[config.mk]
export PLATFORM = ihp-sg13g2
export DESIGN_NAME = bnn_feature_loader
export DESIGN_NICKNAME = d
export VERILOG_FILES = /design/src/rtl/bnn_pkg.sv /design/src/rtl/bnn_feat_shift.sv /design/src/rtl/bnn_feature_loader.sv
export SDC_FILE = /design/constraint.sdc
export NUM_CORES = 1
export LEC_CHECK = 0
export ABC_CLOCK_PERIOD_IN_PS = 2450
export BUFFER_PORTS_ARGS = -buffer_cell sg13g2_buf_2
export CORE_AREA = 30 30 145 114
export CTS_BUF_LIST = sg13g2_buf_2 sg13g2_buf_4 sg13g2_buf_8
export DETAILED_ROUTE_END_ITERATION = 7
export DIE_AREA = 0 0 175 144
export PLACE_DENSITY = 0.75
export SLEW_MARGIN = 40
export SYNTH_ARGS = -nofsm -noshare
export SYNTH_HDL_FRONTEND = slang
export SYNTH_SLANG_ARGS = --single-unit
[constraint.sdc]
create_clock -name clk -period 2.45 [get_ports clk]
set_clock_uncertainty 0.05 [all_clocks]
set_input_delay 0.3675 -clock clk [delete_from_list [all_inputs] [get_ports clk]]
set_output_delay 0.3675 -clock clk [all_outputs]
set_load 0.02 [all_outputs]
[src/rtl/bnn_pkg.sv]
// rtl/bnn_pkg.sv - shared types and constants for the BNN feature loader
// Purpose: loader state encoding, prediction width helper and the default
//          compute window of each sequential core product wrapper.
// Ports:   none (package)
package bnn_pkg;

  typedef enum logic [1:0] {
    LOAD = 2'd0,
    KICK = 2'd1,
    WAIT = 2'd2,
    OUT  = 2'd3
  } state_t;

  // A single-class core would still need a one-bit prediction bus.
  function automatic int pred_w(input int class_cnt);
    return (class_cnt > 1) ? $clog2(class_cnt) : 1;
  endfunction

  // Cycles from core restart release to a valid prediction, per wrapper.
  localparam int ROMESH_SEQ_COMPUTE_CYCLES = 48;
  localparam int DEFAULT_COMPUTE_CYCLES    = ROMESH_SEQ_COMPUTE_CYCLES;

endpackage

[src/rtl/bnn_feat_shift.sv]
// rtl/bnn_feat_shift.sv - indexed-write feature vector register
// Purpose: holds FEAT_CNT features of FEAT_BITS each; one slot written per
//          accepted beat, whole vector cleared by reset.
// Ports:   clk, rst (async, active-high clear), i_we (write strobe),
//          i_idx (slot), i_data (feature value), o_bus (packed vector,
//          slot i at [i*FEAT_BITS +: FEAT_BITS]).
module bnn_feat_shift #(
  parameter int FEAT_CNT  = 11,
  parameter int FEAT_BITS = 4,
  parameter int IDX_W     = 4
) (
  input  logic                          clk,
  input  logic                          rst,
  input  logic                          i_we,
  input  logic [IDX_W-1:0]              i_idx,
  input  logic [FEAT_BITS-1:0]          i_data,
  output logic [FEAT_CNT*FEAT_BITS-1:0] o_bus
);

  logic [FEAT_CNT*FEAT_BITS-1:0] r_bus;

  always_ff @(posedge clk or posedge rst) begin
    if (rst) begin
      r_bus <= '0;
    end else if (i_we) begin
      for (int i = 0; i < FEAT_CNT; i++) begin
        if (i_idx == IDX_W'(i)) begin
          r_bus[i*FEAT_BITS +: FEAT_BITS] <= i_data;
        end
      end
    end
  end

  assign o_bus = r_bus;

endmodule

[src/rtl/bnn_feature_loader.sv]
// rtl/bnn_feature_loader.sv - stream-to-parallel front end for sequential BNN cores
// Purpose: collects FEAT_CNT feature beats, restarts the core for one cycle,
//          waits COMPUTE_CYCLES, captures the prediction and offers it on a
//          valid/ready result stream. Optional macro LOADER_STATS_EN adds a
//          16-bit wrapping count of delivered results (infer_cnt).
// Ports:   clk, rst (async, active-high)
//          in_valid/in_ready/in_feat       feature beat stream, feature 0 first
//          features                        packed vector to the core
//          bnn_rst                         core restart (high in reset and KICK)
//          bnn_pred                        core prediction
//          out_valid/out_ready/out_pred    result stream
//          infer_cnt                       results delivered (LOADER_STATS_EN only)
module bnn_feature_loader
  import bnn_pkg::*;
#(
  parameter int FEAT_CNT       = 11,
  parameter int FEAT_BITS      = 4,
  parameter int CLASS_CNT      = 6,
  parameter int COMPUTE_CYCLES = DEFAULT_COMPUTE_CYCLES
) (
  input  logic                            clk,
  input  logic                            rst,
  input  logic                            in_valid,
  output logic                            in_ready,
  input  logic [FEAT_BITS-1:0]            in_feat,
  output logic [FEAT_CNT*FEAT_BITS-1:0]   features,
  output logic                            bnn_rst,
  input  logic [pred_w(CLASS_CNT)-1:0]    bnn_pred,
  output logic                            out_valid,
  input  logic                            out_ready,
  output logic [pred_w(CLASS_CNT)-1:0]    out_pred
`ifdef LOADER_STATS_EN
  ,
  output logic [15:0]                     infer_cnt
`endif
);

  localparam int PW    = pred_w(CLASS_CNT);
  localparam int IDX_W = $clog2(FEAT_CNT + 1);
  localparam int CNT_W = $clog2(COMPUTE_CYCLES + 1);

  state_t           r_state;
  state_t           w_next_state;
  logic [IDX_W-1:0] r_idx;
  logic [CNT_W-1:0] r_cnt;
  logic [PW-1:0]    r_out_pred;
  logic             w_in_xfer;
  logic             w_last_beat;
  logic             w_cnt_done;
  logic             w_kick;

  assign w_in_xfer   = in_valid && in_ready;
  assign w_last_beat = (r_idx == IDX_W'(FEAT_CNT - 1));
  assign w_cnt_done  = (r_cnt == CNT_W'(COMPUTE_CYCLES - 1));

  always_ff @(posedge clk or posedge rst) begin
    if (rst) begin
      r_state <= LOAD;
    end else begin
      r_state <= w_next_state;
    end
  end

  always_comb begin
    w_next_state = r_state;
    in_ready     = 1'b0;
    out_valid    = 1'b0;
    w_kick       = 1'b0;
    case (r_state)
      LOAD: begin
        in_ready = 1'b1;
        if (in_valid && w_last_beat) begin
          w_next_state = KICK;
        end
      end
      KICK: begin
        w_kick       = 1'b1;
        w_next_state = WAIT;
      end
      WAIT: begin
        if (w_cnt_done) begin
          w_next_state = OUT;
        end
      end
      OUT: begin
        out_valid = 1'b1;
        if (out_ready) begin
          w_next_state = LOAD;
        end
      end
      default: w_next_state = LOAD;
    endcase
  end

  // The core is held in restart for the whole of the loader reset as well.
  assign bnn_rst = rst | w_kick;

  always_ff @(posedge clk or posedge rst) begin
    if (rst) begin
      r_idx      <= '0;
      r_cnt      <= '0;
      r_out_pred <= '0;
    end else begin
      if (w_in_xfer) begin
        r_idx <= w_last_beat ? '0 : r_idx + IDX_W'(1);
      end
      if (r_state == KICK) begin
        r_cnt <= '0;
      end else if (r_state == WAIT) begin
        r_cnt <= r_cnt + CNT_W'(1);
      end
      if ((r_state == WAIT) && w_cnt_done) begin
        r_out_pred <= bnn_pred;
      end
    end
  end

  assign out_pred = r_out_pred;

  bnn_feat_shift #(
    .FEAT_CNT  (FEAT_CNT),
    .FEAT_BITS (FEAT_BITS),
    .IDX_W     (IDX_W)
  ) u_feat_shift (
    .clk    (clk),
    .rst    (rst),
    .i_we   (w_in_xfer),
    .i_idx  (r_idx),
    .i_data (in_feat),
    .o_bus  (features)
  );

`ifdef LOADER_STATS_EN
  logic [15:0] r_infer_cnt;

  always_ff @(posedge clk or posedge rst) begin
    if (rst) begin
      r_infer_cnt <= '0;
    end else if (out_valid && out_ready) begin
      r_infer_cnt <= r_infer_cnt + 16'd1;
    end
  end

  assign infer_cnt = r_infer_cnt;
`endif

endmodule

### Yosys cells after proc, flatten, opt, wreduce, memory -nomap -nowiden

Index checks and enable logic that the tools add are counted.
Widths: inputs -> output; s select.

* output and inout bits: 50
* register bits after elaboration: 59

* muxes and demuxes: 10
* equal/unequal tests: 17
* reductions and logical operators: 18
* add/sub/neg operators: 2
* bitwise logic cells: 1

Operators with widths (number)
* $reduce_and 2->1: 11
* $eq 4x3->1 const B: 4
* $eq 4x4->1 const B: 3
* $mux 6: 2
* $eq 4x2->1 const B: 2
* $pmux 2 s4: 1
* $add 6x1->6 const B: 1
* $eq 6x6->1 const B: 1
* $mux 2: 3
* $ne 2x2->1 const B: 3
* $add 4x1->4 const B: 1
* $eq 2x2->1 const B: 2
* $eq 4x1->1 const B: 1
* $logic_not 4->1: 1
* $mux 4: 1
* $logic_and 1x1->1: 3
* $mux 1: 3
* $reduce_and 3->1: 1
* $eq 2x1->1 const B: 1
* $logic_not 2->1: 1
* $reduce_bool 2->1: 1
* $or 1x1->1: 1

### Logic depth before layout (Yosys ltp)

Gate-level depths: netlist of run 1.

* depth after elaboration: 4
* gate-level depth with buffers: 5
* mapped depth without buffers: 4

### Hierarchy

From an unflattened synthesis of run 1, not the netlist that was laid out.

* cells, all modules: 190
* area, all modules: 4575.9 um^2

Modules (own cells, without submodules)
* bnn_feat_shift: area an instance 3197.0 um^2, instances 1, cells each 110
* bnn_feature_loader: area an instance 1378.9 um^2, instances 1, cells each 80

### Worst setup path after synthesis of run 1

No wires, ideal clock.

* path kind: in2out
* start: in rst
* end: out bnn_rst
* arrival: 1621 ps
* stages: 2
* setup slack: 412 ps
* path through: inv_1 > nand2_1

* word-level cells in the longest chain between the ends: 1

RTL lines
* start: declaration: RTL line bnn_feature_loader.sv:22 `input logic rst,`
* $or 1x1->1: RTL line bnn_feature_loader.sv:96 `assign bnn_rst = rst | w_kick;`
* end: declaration: RTL line bnn_feature_loader.sv:27 `output logic bnn_rst,`

Every way passes these cells.

### Worst setup path after layout of run 1

* start: reg r_state[1]
* end: out in_ready

* word-level cells in the longest chain between the ends: 2

RTL lines
* start: declaration: RTL line bnn_feature_loader.sv:42 `state_t r_state;`
* start signal: assignment: RTL line bnn_feature_loader.sv:60 `r_state <= w_next_state;`
* $logic_not 2->1: RTL line bnn_feature_loader.sv:69 `case (r_state)`
* $mux 1: RTL line bnn_feature_loader.sv:69
* end: declaration: RTL line bnn_feature_loader.sv:24 `output logic in_ready,`

Every way passes these cells.

==> summary.txt, run 1 <==
Run status = complete, but fails checks
Failing checks = fanout limit
Synth warn = 1
Rel. slew slack = 88.6%
H-Tree Depth = 4
Most common cell after layout, fill and taps aside = buf_2
DRT antenna net count = 0
Core ar. = 9540 µm²
Post_cts resized = 0
Top sig layer = Metal4
Pre-CTS setup slack = 1.01 ns
Nets = 284
Crit share post-route = 56.4%
Maximum vdd drop = 3800 µV
CTS tree = built
Clock Sink Count = 59
Finish-stage setup viols = 0
Worst-margin pin slew = 0.287 ns
Commonest cells after routing, fill and taps aside = 60 x buf_2, 59 x dfrbpq_1, 48 x mux2_1, 16 x buf_8, 16 x buf_1
Share of cells above drive strength 1 = 31.9%
Die Span Y = 144 µm
Root Buffer = buf_4
Gr ovfl total = 0
Crit path max fanout = 8
Max-cap violation count = 0
Cells along the critical path = buf_1 > nor2_1 > buf_2
Sequential area share after synthesis = 63.7%
CP Launch Type = flip-flop
Number of global-route vias before repair = 1,779
Routed WL = 8580 µm
Slowest cell on the critical path = dfrbpq_1
Unique masters post-synth = 24
Pwr/cell area = 382 nW/µm²
Via density = 5.74
DR WL/cell = 31.1 µm
Cts hold-fix bufs = 0
Tapcells = 0
Clock Path Buffers = 2
Hold WC Path Type = input pin to flip-flop
Syn_nets = 197
Hold_sp = out_ready
# port buffers = 60
Fmax = 723 MHz
Worst path arrival time = 0.96 ns
Setup Fix Bufs, Post-CTS = 0
Reg2reg start = r_state[0]
First-pass GRT wire length = 12,700 µm
Leakage = 0.290 µW
I/O pin count = 61
WL Metal3 = 4240 µm
Post-synthesis cell count = 186
Worst setup EP type = output port
Delay of the slowest critical-path stage = 0.19 ns
GRT Total Usage = 4.66%
Synthesized area = 4540 µm²
Critical Path RT = 2.03 ns
Largest net degree at the start of global routing = 17
Diodes inserted = 0
DP HPWL = 6740 µm
Die ar. = 25,200 µm²
Die width = 175 µm
Initial Utilization = 47.5%
Setup Crit Path Kind = flip-flop to output port
Clock latency on the worst-skew pair = 0.33 ns
Metal2 Routed Length = 4260 µm
Fillcell total = 479
Yosys reg bits = 59
Initial antenna violation count = 0
Core Rows = 22
Period minus WS final = 1.38 ns
Post-Syn Area per Cell = 24.4 µm²
Post-route DRC = 0
WL Metal4 = 82 µm
Via count = 1,584
Setup total negative slack = 0 ns
CTS buffer count = 17
1st-iter DRT viols = 103
Area delta synth->final = 21.7%
Crit path from = r_state[1]
Final hold vios = 0
Final Max Tran Viols = 0
First drt pass iteration count = 4
Max-fanout violation count = 1
RSZ-0062 raised after global routing = no
Setup ws final = 1.07 ns
CTS clk-pin slew, worst paths = 0.03 ns
Gpl congestion = 0.514
==> metrics by stage <==
step / instance area [µm²] / std cells / total power [µW] / utilization [%] / hold slack [ns]
after CTS: 5520 / 276 / 2130 / 57.9 / 0.127
after global routing: 5520 / 276 / 2170 / 57.9 / 0.130
final: 5520 / 276 / 2110 / 57.9 / 0.134
after floorplan: 4540 / 186 / 1340 / - / 0.232
after global placement: 5100 / 254 / 1360 / 53.5 / 0.249
after detailed placement: 5100 / 254 / 1360 / 53.5 / 0.254
==> synthesized netlist by cell type <==
cell type / number / area (µm²)
nor3_2: 5 / 81.6
mux2_1: 48 / 871
and2_1: 1 / 9.07
nor3_1: 1 / 9.07
inv_1: 7 / 38.1
nand2b_1: 3 / 27.2
and4_1: 1 / 14.5
buf_1: 4 / 29.0
xnor2_1: 2 / 29.0
buf_8: 2 / 47.2
a21oi_1: 4 / 36.3
nor2b_1: 2 / 18.1
nor2_2: 4 / 43.5
nor4_2: 1 / 21.8
nand3_1: 7 / 63.5
nand2_1: 9 / 65.3
nor2_1: 7 / 50.8
nand3b_1: 3 / 38.1
or3_1: 1 / 12.7
buf_2: 2 / 18.1
dfrbpq_1: 59 / 2890
or2_1: 1 / 9.07
nor2b_2: 1 / 12.7
o21ai_1: 11 / 99.8
==> routing by layer <==
layer   global-route usage, %  up-vias
Metal5                      0        -
Metal4                      0        0
Metal3                   8.35       12
Metal2                   10.5      699
Metal1                      -      873
==> kinds of logic after synthesis <==
family	share of synthesized area, %
AO/OA/AOI/OAI	3.00
XOR/XNOR	0.640
buffers and inverters	2.92
flip-flops	63.7
multiplexers	19.2
AND/OR/NAND/NOR	10.5
==> path summary, 6_finish.rpt <==
check | end | slack (ns) | cells after the start
max reg2reg | u_feat_shift.o_bus[19] | 1.17 | 5
max | in_ready | 1.07 | 3
min in group asynchronous | r_cnt[5] | 0.27 | 2
min | r_state[1] | 0.13 | 2
max in group asynchronous | u_feat_shift.o_bus[5] | 1.53 | 4
min reg2reg | r_cnt[3] | 0.26 | 2
==> power by group <==
part,switching (µW),internal (µW),total [µW]
clock,270,497,767
sequential,1.66,1290,1300
combinational,32.5,14.9,47.4
total,304,1810,2110
==> flip-flops by register name (all words and copies together) (netlist names) <==
| register | cells |
|---|---|
| u_feat_shift.o_bus | 44 |
| r_cnt | 6 |
| r_idx | 4 |
| out_pred | 3 |
| r_state | 2 |
==> critical path: cells and delay by family, from the launching register on <==
family / cells / cell delay (ns)
flops: 1 / 0.19
buf+inv: 2 / 0.29
simple gates: 1 / 0.16
==> area by class of cell <==
type,count,area [µm²],area share [%]
clock buffer,17,392,7.10
clock inverter,5,27.2,0.493
inverter,7,38.1,0.690
multi-input combinational,112,1510,27.4
sequential,59,2890,52.3
timing repair buffer,76,660,12.0
Power figures use the tool's default switching activity.
==> inputs of run 2 (changes only) <==
--- a/config.mk
+++ b/config.mk
@@ -5,13 +5,14 @@
 export SDC_FILE = /design/constraint.sdc
 export NUM_CORES = 1
 export LEC_CHECK = 0
-export ABC_CLOCK_PERIOD_IN_PS = 2450
+export ABC_AREA = 1
+export ABC_CLOCK_PERIOD_IN_PS = 1400
 export BUFFER_PORTS_ARGS = -buffer_cell sg13g2_buf_2
 export CORE_AREA = 30 30 145 114
 export CTS_BUF_LIST = sg13g2_buf_2 sg13g2_buf_4 sg13g2_buf_8
 export DETAILED_ROUTE_END_ITERATION = 7
 export DIE_AREA = 0 0 175 144
-export PLACE_DENSITY = 0.75
+export PLACE_DENSITY = 0.74
 export SLEW_MARGIN = 40
 export SYNTH_ARGS = -nofsm -noshare
 export SYNTH_HDL_FRONTEND = slang
==> constraint.sdc (replaced) <==
create_clock -name clk -period 1.4 [get_ports clk]
set_clock_uncertainty 0.05 [all_clocks]
set_input_delay 0.21 -clock clk [delete_from_list [all_inputs] [get_ports clk]]
set_output_delay 0.21 -clock clk [all_outputs]
set_load 0.02 [all_outputs]
==> run 2 against run 1 <==
The flow still finishes with violations (fanout limit). First-iteration DRC count fell by 28%. Wire length increased by 5.6%. Final cell count grew 28%. Clock power is 75% higher. Synthesized cell count is 39% higher. Synthesized area down 0.44%. Die area did not move. Non-clock buffer count rose by 10. Via count up 24%. Combinational power grew 130%. Total power up 77%. Critical endpoint is now bnn_rst. Highest routed layer is now Metal5.
==> summary.txt, run 2 <==
Critical path's top delay family = buffers and inverters
Worst-margin pin slew = 0.291 ns
Setup ws final = 0.155 ns
Post-route DRC = 0
1st-iter DRT viols = 74
Crit share post-route = 88.9%
Unique masters post-synth = 20
Worst setup EP type = output port
Via count = 1,958
Fillcell total = 519
Die width = 175 µm
R2R cell count = 4
Leakage = 0.281 µW
I/O pin count = 61
Placed Area = 5110 µm²
Number of global-route vias before repair = 2,099
Gate power share = 3.0%
Slowest cell on the critical path = dfrbpq_1
Gr ovfl total = 0
Crit path depth = 5
Pwr/cell area = 670 nW/µm²
Tapcells = 0
# port buffers = 60
CP Launch Type = flip-flop
Sequential power share = 61.1%
Setup total negative slack = 0 ns
Root Buffer = buf_4
Yosys reg bits = 59
Post-synth top cells = 59 x dfrbpq_1, 58 x nand2_1, 40 x o21ai_1
Initial Utilization = 47.3%
Most common cell after layout, fill and taps aside = buf_2
Failing checks = fanout limit
Maximum vdd drop = 5640 µV
Hold WC Path Type = input pin to flip-flop
Clock latency on the worst-skew pair = 0.33 ns
GRT Total Usage = 5.01%
Share of cells above drive strength 1 = 24.3%
First-pass GRT wire length = 13,900 µm
Area delta synth->final = 23.3%
Hold_sp = bnn_pred[1]
Finish-stage setup viols = 0
Crit path max fanout = 6
Worst path arrival time = 0.99 ns
Die Span Y = 144 µm
P_sw = 551 µW
CP most frequent cell = inv_1
Period minus WS final = 1.25 ns
Gpl congestion = 0.524
First drt pass iteration count = 5
Final instance area = 5570 µm²
Run status = complete, but fails checks
Worst Hold Depth = 3
Diodes inserted = 0
Final hold vios = 0
Syn_nets = 269
Post-Syn Area per Cell = 17.5 µm²
Largest net degree at the start of global routing = 17
CTS buffer count = 17
DP HPWL = 7170 µm
Crit path from = r_state[0]
Commonest cells after routing, fill and taps aside = 62 x buf_2, 59 x dfrbpq_1, 58 x nand2_1, 40 x o21ai_1
Die ar. = 25,200 µm²
Fmax = 803 MHz
Routed WL = 9050 µm
CTS tree = built
Most frequent cell after synthesis = dfrbpq_1
Via density = 5.53
Switching Share = 14.8%
Max-fanout violation count = 1
Cts hold-fix bufs = 1
CP Buf/Inv Count = 3
RSZ-0062 raised after global routing = no
Internal power = 3180 µW
Clock Path Buffers = 2
Clock Sink Count = 59
DR WL/cell = 25.6 µm
Synth warn = 1
Nets = 362
Pre-CTS setup slack = 0.198 ns
Core Rows = 22
Sequential area share after synthesis = 64.0%
Post_cts resized = 0
Critical Path RT = 1.14 ns
Area leader, netlist = dfrbpq_1
Setup Fix Bufs, Post-CTS = 0
Delay of the slowest critical-path stage = 0.23 ns
H-Tree Depth = 4
Rel. slew slack = 88.4%
Ranking of synthesized cells by area = dfrbpq_1 64%, nand2_1 9.3%, o21ai_1 8.0%, nor2_1 4.0%, a21oi_1 3.0%
Max-cap violation count = 0
Setup Crit Path Kind = flip-flop to output port
Synthesized area = 4520 µm²
Top FF cell, synth = dfrbpq_1
Core ar. = 9540 µm²
DRT antenna net count = 0
Reg2reg start = r_state[1]
Post-synthesis cell count = 258
Clock network power share = 36.0%
CTS clk-pin slew, worst paths = 0.03 ns
Cells along the critical path = inv_1 > nor2_1 > inv_1 > nand2_1 > buf_2
Synth top area share = 64.0%
Final Max Tran Viols = 0
Max reg flops = 44
Initial antenna violation count = 0
## run 2: cell count changes after synthesis, sizes merged, moves of 11 or more
cell and delta:
nand2 +51, inv +14, mux2 -48, a21oi +11, o21ai +29, nor2 +15
## run 2: metrics by stage
step / power [µW] / std cells / hold slack, ns / util, %
2_1_floorplan: 2360 / 258 / 0.225 / -
3_3_place_gp: 2410 / 330 / 0.227 / 53.6
3_5_place_dp: 2410 / 330 / 0.232 / 53.6
4_1_cts: 3750 / 353 / 0.00440 / 58.2
5_1_grt: 3840 / 354 / 0.00877 / 58.3
6_report: 3730 / 354 / 0.0211 / 58.3
## run 2: cells by family after synthesis
group                     Yosys count  synth area share [%]
AOI/OAI and AO/OA                  56                  11.3
xor gates and xnor gates            1                 0.321
and+or+nand+nor                   109                  19.1
buffers and inverters              33                  5.30
DFF                                59                  64.0
## run 2: layout make-up
class / instances / area, µm² / share of cell area (%)
Sequential cell: 59 / 2890 / 51.9
Inverter: 21 / 116 / 2.09
Clock buffer: 17 / 392 / 7.04
Clock inverter: 5 / 27.2 / 0.489
Timing Repair Buffer: 86 / 755 / 13.6
Multi-Input combinational cell: 166 / 1390 / 24.9
## run 2: worst reg2reg max path: cells and delay by family (launching register included)
| kind | cells | stage delay [ns] |
|---|---|---|
| simple gates | 2 | 0.42 |
| compound gates | 1 | 0.14 |
| buf+inv | 1 | 0.17 |
| flops | 1 | 0.22 |
## run 2: worst paths after layout
path / endpoint / slack [ns]
setup / recovery: bnn_rst / 0.15
hold / removal: out_pred[1] / 0.02
setup reg to reg: u_feat_shift.o_bus[32] / 0.26
hold reg to reg: u_feat_shift.o_bus[18] / 0.24
max in group asynchronous: u_feat_shift.o_bus[0] / 0.80
min in group asynchronous: u_feat_shift.o_bus[39] / 0.20
## run 2: power groups by stage
stage | combinational (µW) | clock, µW | sequential [µW]
final | 110 | 1340 | 2280
after global routing | 124 | 1440 | 2280
after CTS | 111 | 1360 | 2280
after detailed placement | 109 | 0 | 2300
after global placement | 107 | 0 | 2300
after floorplan | 62.1 | 0 | 2300
## run 2: metal layers
layer | wire, µm | GRT usage (%)
Metal4 | 87 | 0.0517
Metal5 | 13 | 0
Metal2 | 4440 | 11.1
Metal3 | 4510 | 9.06
==> inputs of run 3 (changes only) <==
--- a/config.mk
+++ b/config.mk
@@ -8,11 +8,11 @@
 export ABC_AREA = 1
 export ABC_CLOCK_PERIOD_IN_PS = 1400
 export BUFFER_PORTS_ARGS = -buffer_cell sg13g2_buf_2
-export CORE_AREA = 30 30 145 114
+export CORE_AREA = 30 30 143 112
 export CTS_BUF_LIST = sg13g2_buf_2 sg13g2_buf_4 sg13g2_buf_8
 export DETAILED_ROUTE_END_ITERATION = 7
-export DIE_AREA = 0 0 175 144
-export PLACE_DENSITY = 0.74
+export DIE_AREA = 0 0 173 142
+export PLACE_DENSITY = 0.77
 export SLEW_MARGIN = 40
 export SYNTH_ARGS = -nofsm -noshare
 export SYNTH_HDL_FRONTEND = slang
==> run 3 against run 2 <==
The run still ends with fanout limit unresolved. Fmax increased by 0.50%. Final area decreased by 0.23%. Flip-flop and latch count unchanged. Final cell count decreased by 0.56%. Global-route usage about the same. Register-to-register slack got worse by 0.03 ns. First-iteration DRC count increased by 46%. Sequential power about the same. Via count decreased by 0.46%. Clock power about the same. Wire length decreased by 3.3%. Die area decreased by 2.5%. Critical endpoint unchanged. Largest cell class unchanged.
==> summary.txt, run 3 (synthesized netlist as in run 2, its figures left out) <==
Run status = complete, but fails checks
Failing checks = fanout limit
Area delta synth->final = 23.0%
Setup total negative slack = 0 ns
Nets = 360
CTS tree = built
P_sw = 543 µW
Clock Sink Count = 59
Rel. slew slack = 88.9%
GRT Total Usage = 4.97%
Worst Hold Depth = 3
Die width = 173 µm
Clock network power share = 35.9%
First drt pass iteration count = 4
Pre-CTS setup slack = 0.195 ns
Initial Utilization = 50.7%
First-pass GRT wire length = 13,400 µm
I/O pin count = 61
Clock Path Buffers = 2
Routed WL = 8750 µm
Initial antenna violation count = 0
Number of global-route vias before repair = 2,060
Max reg flops = 44
CP most frequent cell = inv_1
Die ar. = 24,600 µm²
Slowest cell on the critical path = dfrbpq_1
Share of cells above drive strength 1 = 24.7%
Clock latency on the worst-skew pair = 0.33 ns
DR WL/cell = 24.9 µm
Period minus WS final = 1.24 ns
CP Launch Type = flip-flop
Worst-margin pin slew = 0.279 ns
Delay of the slowest critical-path stage = 0.23 ns
Tapcells = 0
R2R cell count = 4
H-Tree Depth = 4
Worst reg2reg endpoint = u_feat_shift.o_bus[1]
CTS clk-pin slew, worst paths = 0.03 ns
Via density = 5.54
Max-cap violation count = 0
Hold Path End = out_pred[0]
Max-fanout violation count = 1
Internal power = 3180 µW
Reg2reg start = r_state[1]
Die Span Y = 142 µm
Commonest cells after routing, fill and taps aside = 63 x buf_2, 59 x dfrbpq_1, 58 x nand2_1, 40 x o21ai_1
CTS buffer count = 17
Pwr/cell area = 670 nW/µm²
Final Max Tran Viols = 0
Hold WC Path Type = input pin to flip-flop
Hold_sp = bnn_pred[0]
Leakage = 0.241 µW
Gr ovfl total = 0
Gpl congestion = 0.520
Setup Crit Path Kind = flip-flop to output port
Largest net degree at the start of global routing = 17
Util after Layout = 62.3%
Diodes inserted = 0
DRT antenna net count = 0
Sequential power share = 61.2%
Post_cts resized = 0
Switching Share = 14.6%
Worst setup EP type = output port
Critical Path RT = 1.14 ns
Final hold slack = 0.0226 ns
Final hold vios = 0
Worst path arrival time = 0.98 ns
Post-route DRC = 0
1st-iter DRT viols = 108
Setup ws final = 0.161 ns
DP HPWL = 7010 µm
Root Buffer = buf_4
Maximum vdd drop = 11,700 µV
Core ar. = 8920 µm²
Finish-stage setup viols = 0
Fmax = 807 MHz
Crit path max fanout = 6
Gate power share = 2.9%
Crit share post-route = 88.5%
Via count = 1,949
# port buffers = 60
Most common cell after layout, fill and taps aside = buf_2
Reg2reg setup slack = 0.23 ns
Core Rows = 21
RSZ-0062 raised after global routing = no
Cells along the critical path = inv_1 > nor2_1 > inv_1 > nand2_1 > buf_2
run 3: cell types whose count changed in the layout (fill, tap and decap cells not counted):
cell and delta:
buf_2 +1, buf_1 -3
run 3: cell type report:
class,instances,area [µm²]
fillers,478,3360
repair buffers,84,742
inverters,21,116
multi-input cells,166,1390
clock buffers,17,392
clock inverters,5,27.2
flip-flops and latches,59,2890
run 3: worst max-delay path by stage:
stage,from,to,cells after the start,slack (ns)
2_1_floorplan,rst,bnn_rst,2,0.21
3_3_place_gp,in_valid,u_feat_shift.o_bus[3],6,0.25
3_5_place_dp,in_valid,u_feat_shift.o_bus[1],6,0.20
4_1_cts,r_state[0],bnn_rst,5,0.15
5_1_grt,r_state[0],bnn_rst,5,0.05
6_report,r_state[0],bnn_rst,5,0.16
run 3: power groups by stage:
stage | combinational [µW] | clock (µW) | sequential, µW
6_report | 107 | 1340 | 2280
5_1_grt | 119 | 1410 | 2280
4_1_cts | 109 | 1360 | 2280
3_5_place_dp | 106 | 0 | 2300
3_3_place_gp | 104 | 0 | 2300
2_1_floorplan | 62.1 | 0 | 2300
run 3: repair_timing:
action	CTS	global route
setup buffers	0	0
endpoints found under the hold margin	2	0
hold buffers	2	0
run 3: routing by layer:
metal   wire length (µm)  up-vias  track usage (%)
Metal1                 -     1066                -
Metal2              4210      865             11.1
Metal3              4450       18             9.05
Metal4                91        0                0
Metal5                 0        -                0
run 3: stage by stage:
stage / std cells / power [µW] / area (µm²)
after detailed placement: 328 / 2410 / 5100
after global routing: 352 / 3810 / 5550
after global placement: 328 / 2400 / 5100
after floorplan: 258 / 2360 / 4520
final: 352 / 3720 / 5550
after CTS: 352 / 3740 / 5550
run 3: critical path: cells and delay by family (launching register included):
family / cells / cell delay (ns)
and+or+nand+nor: 2 / 0.13
buffers and inverters: 3 / 0.29
DFF: 1 / 0.23
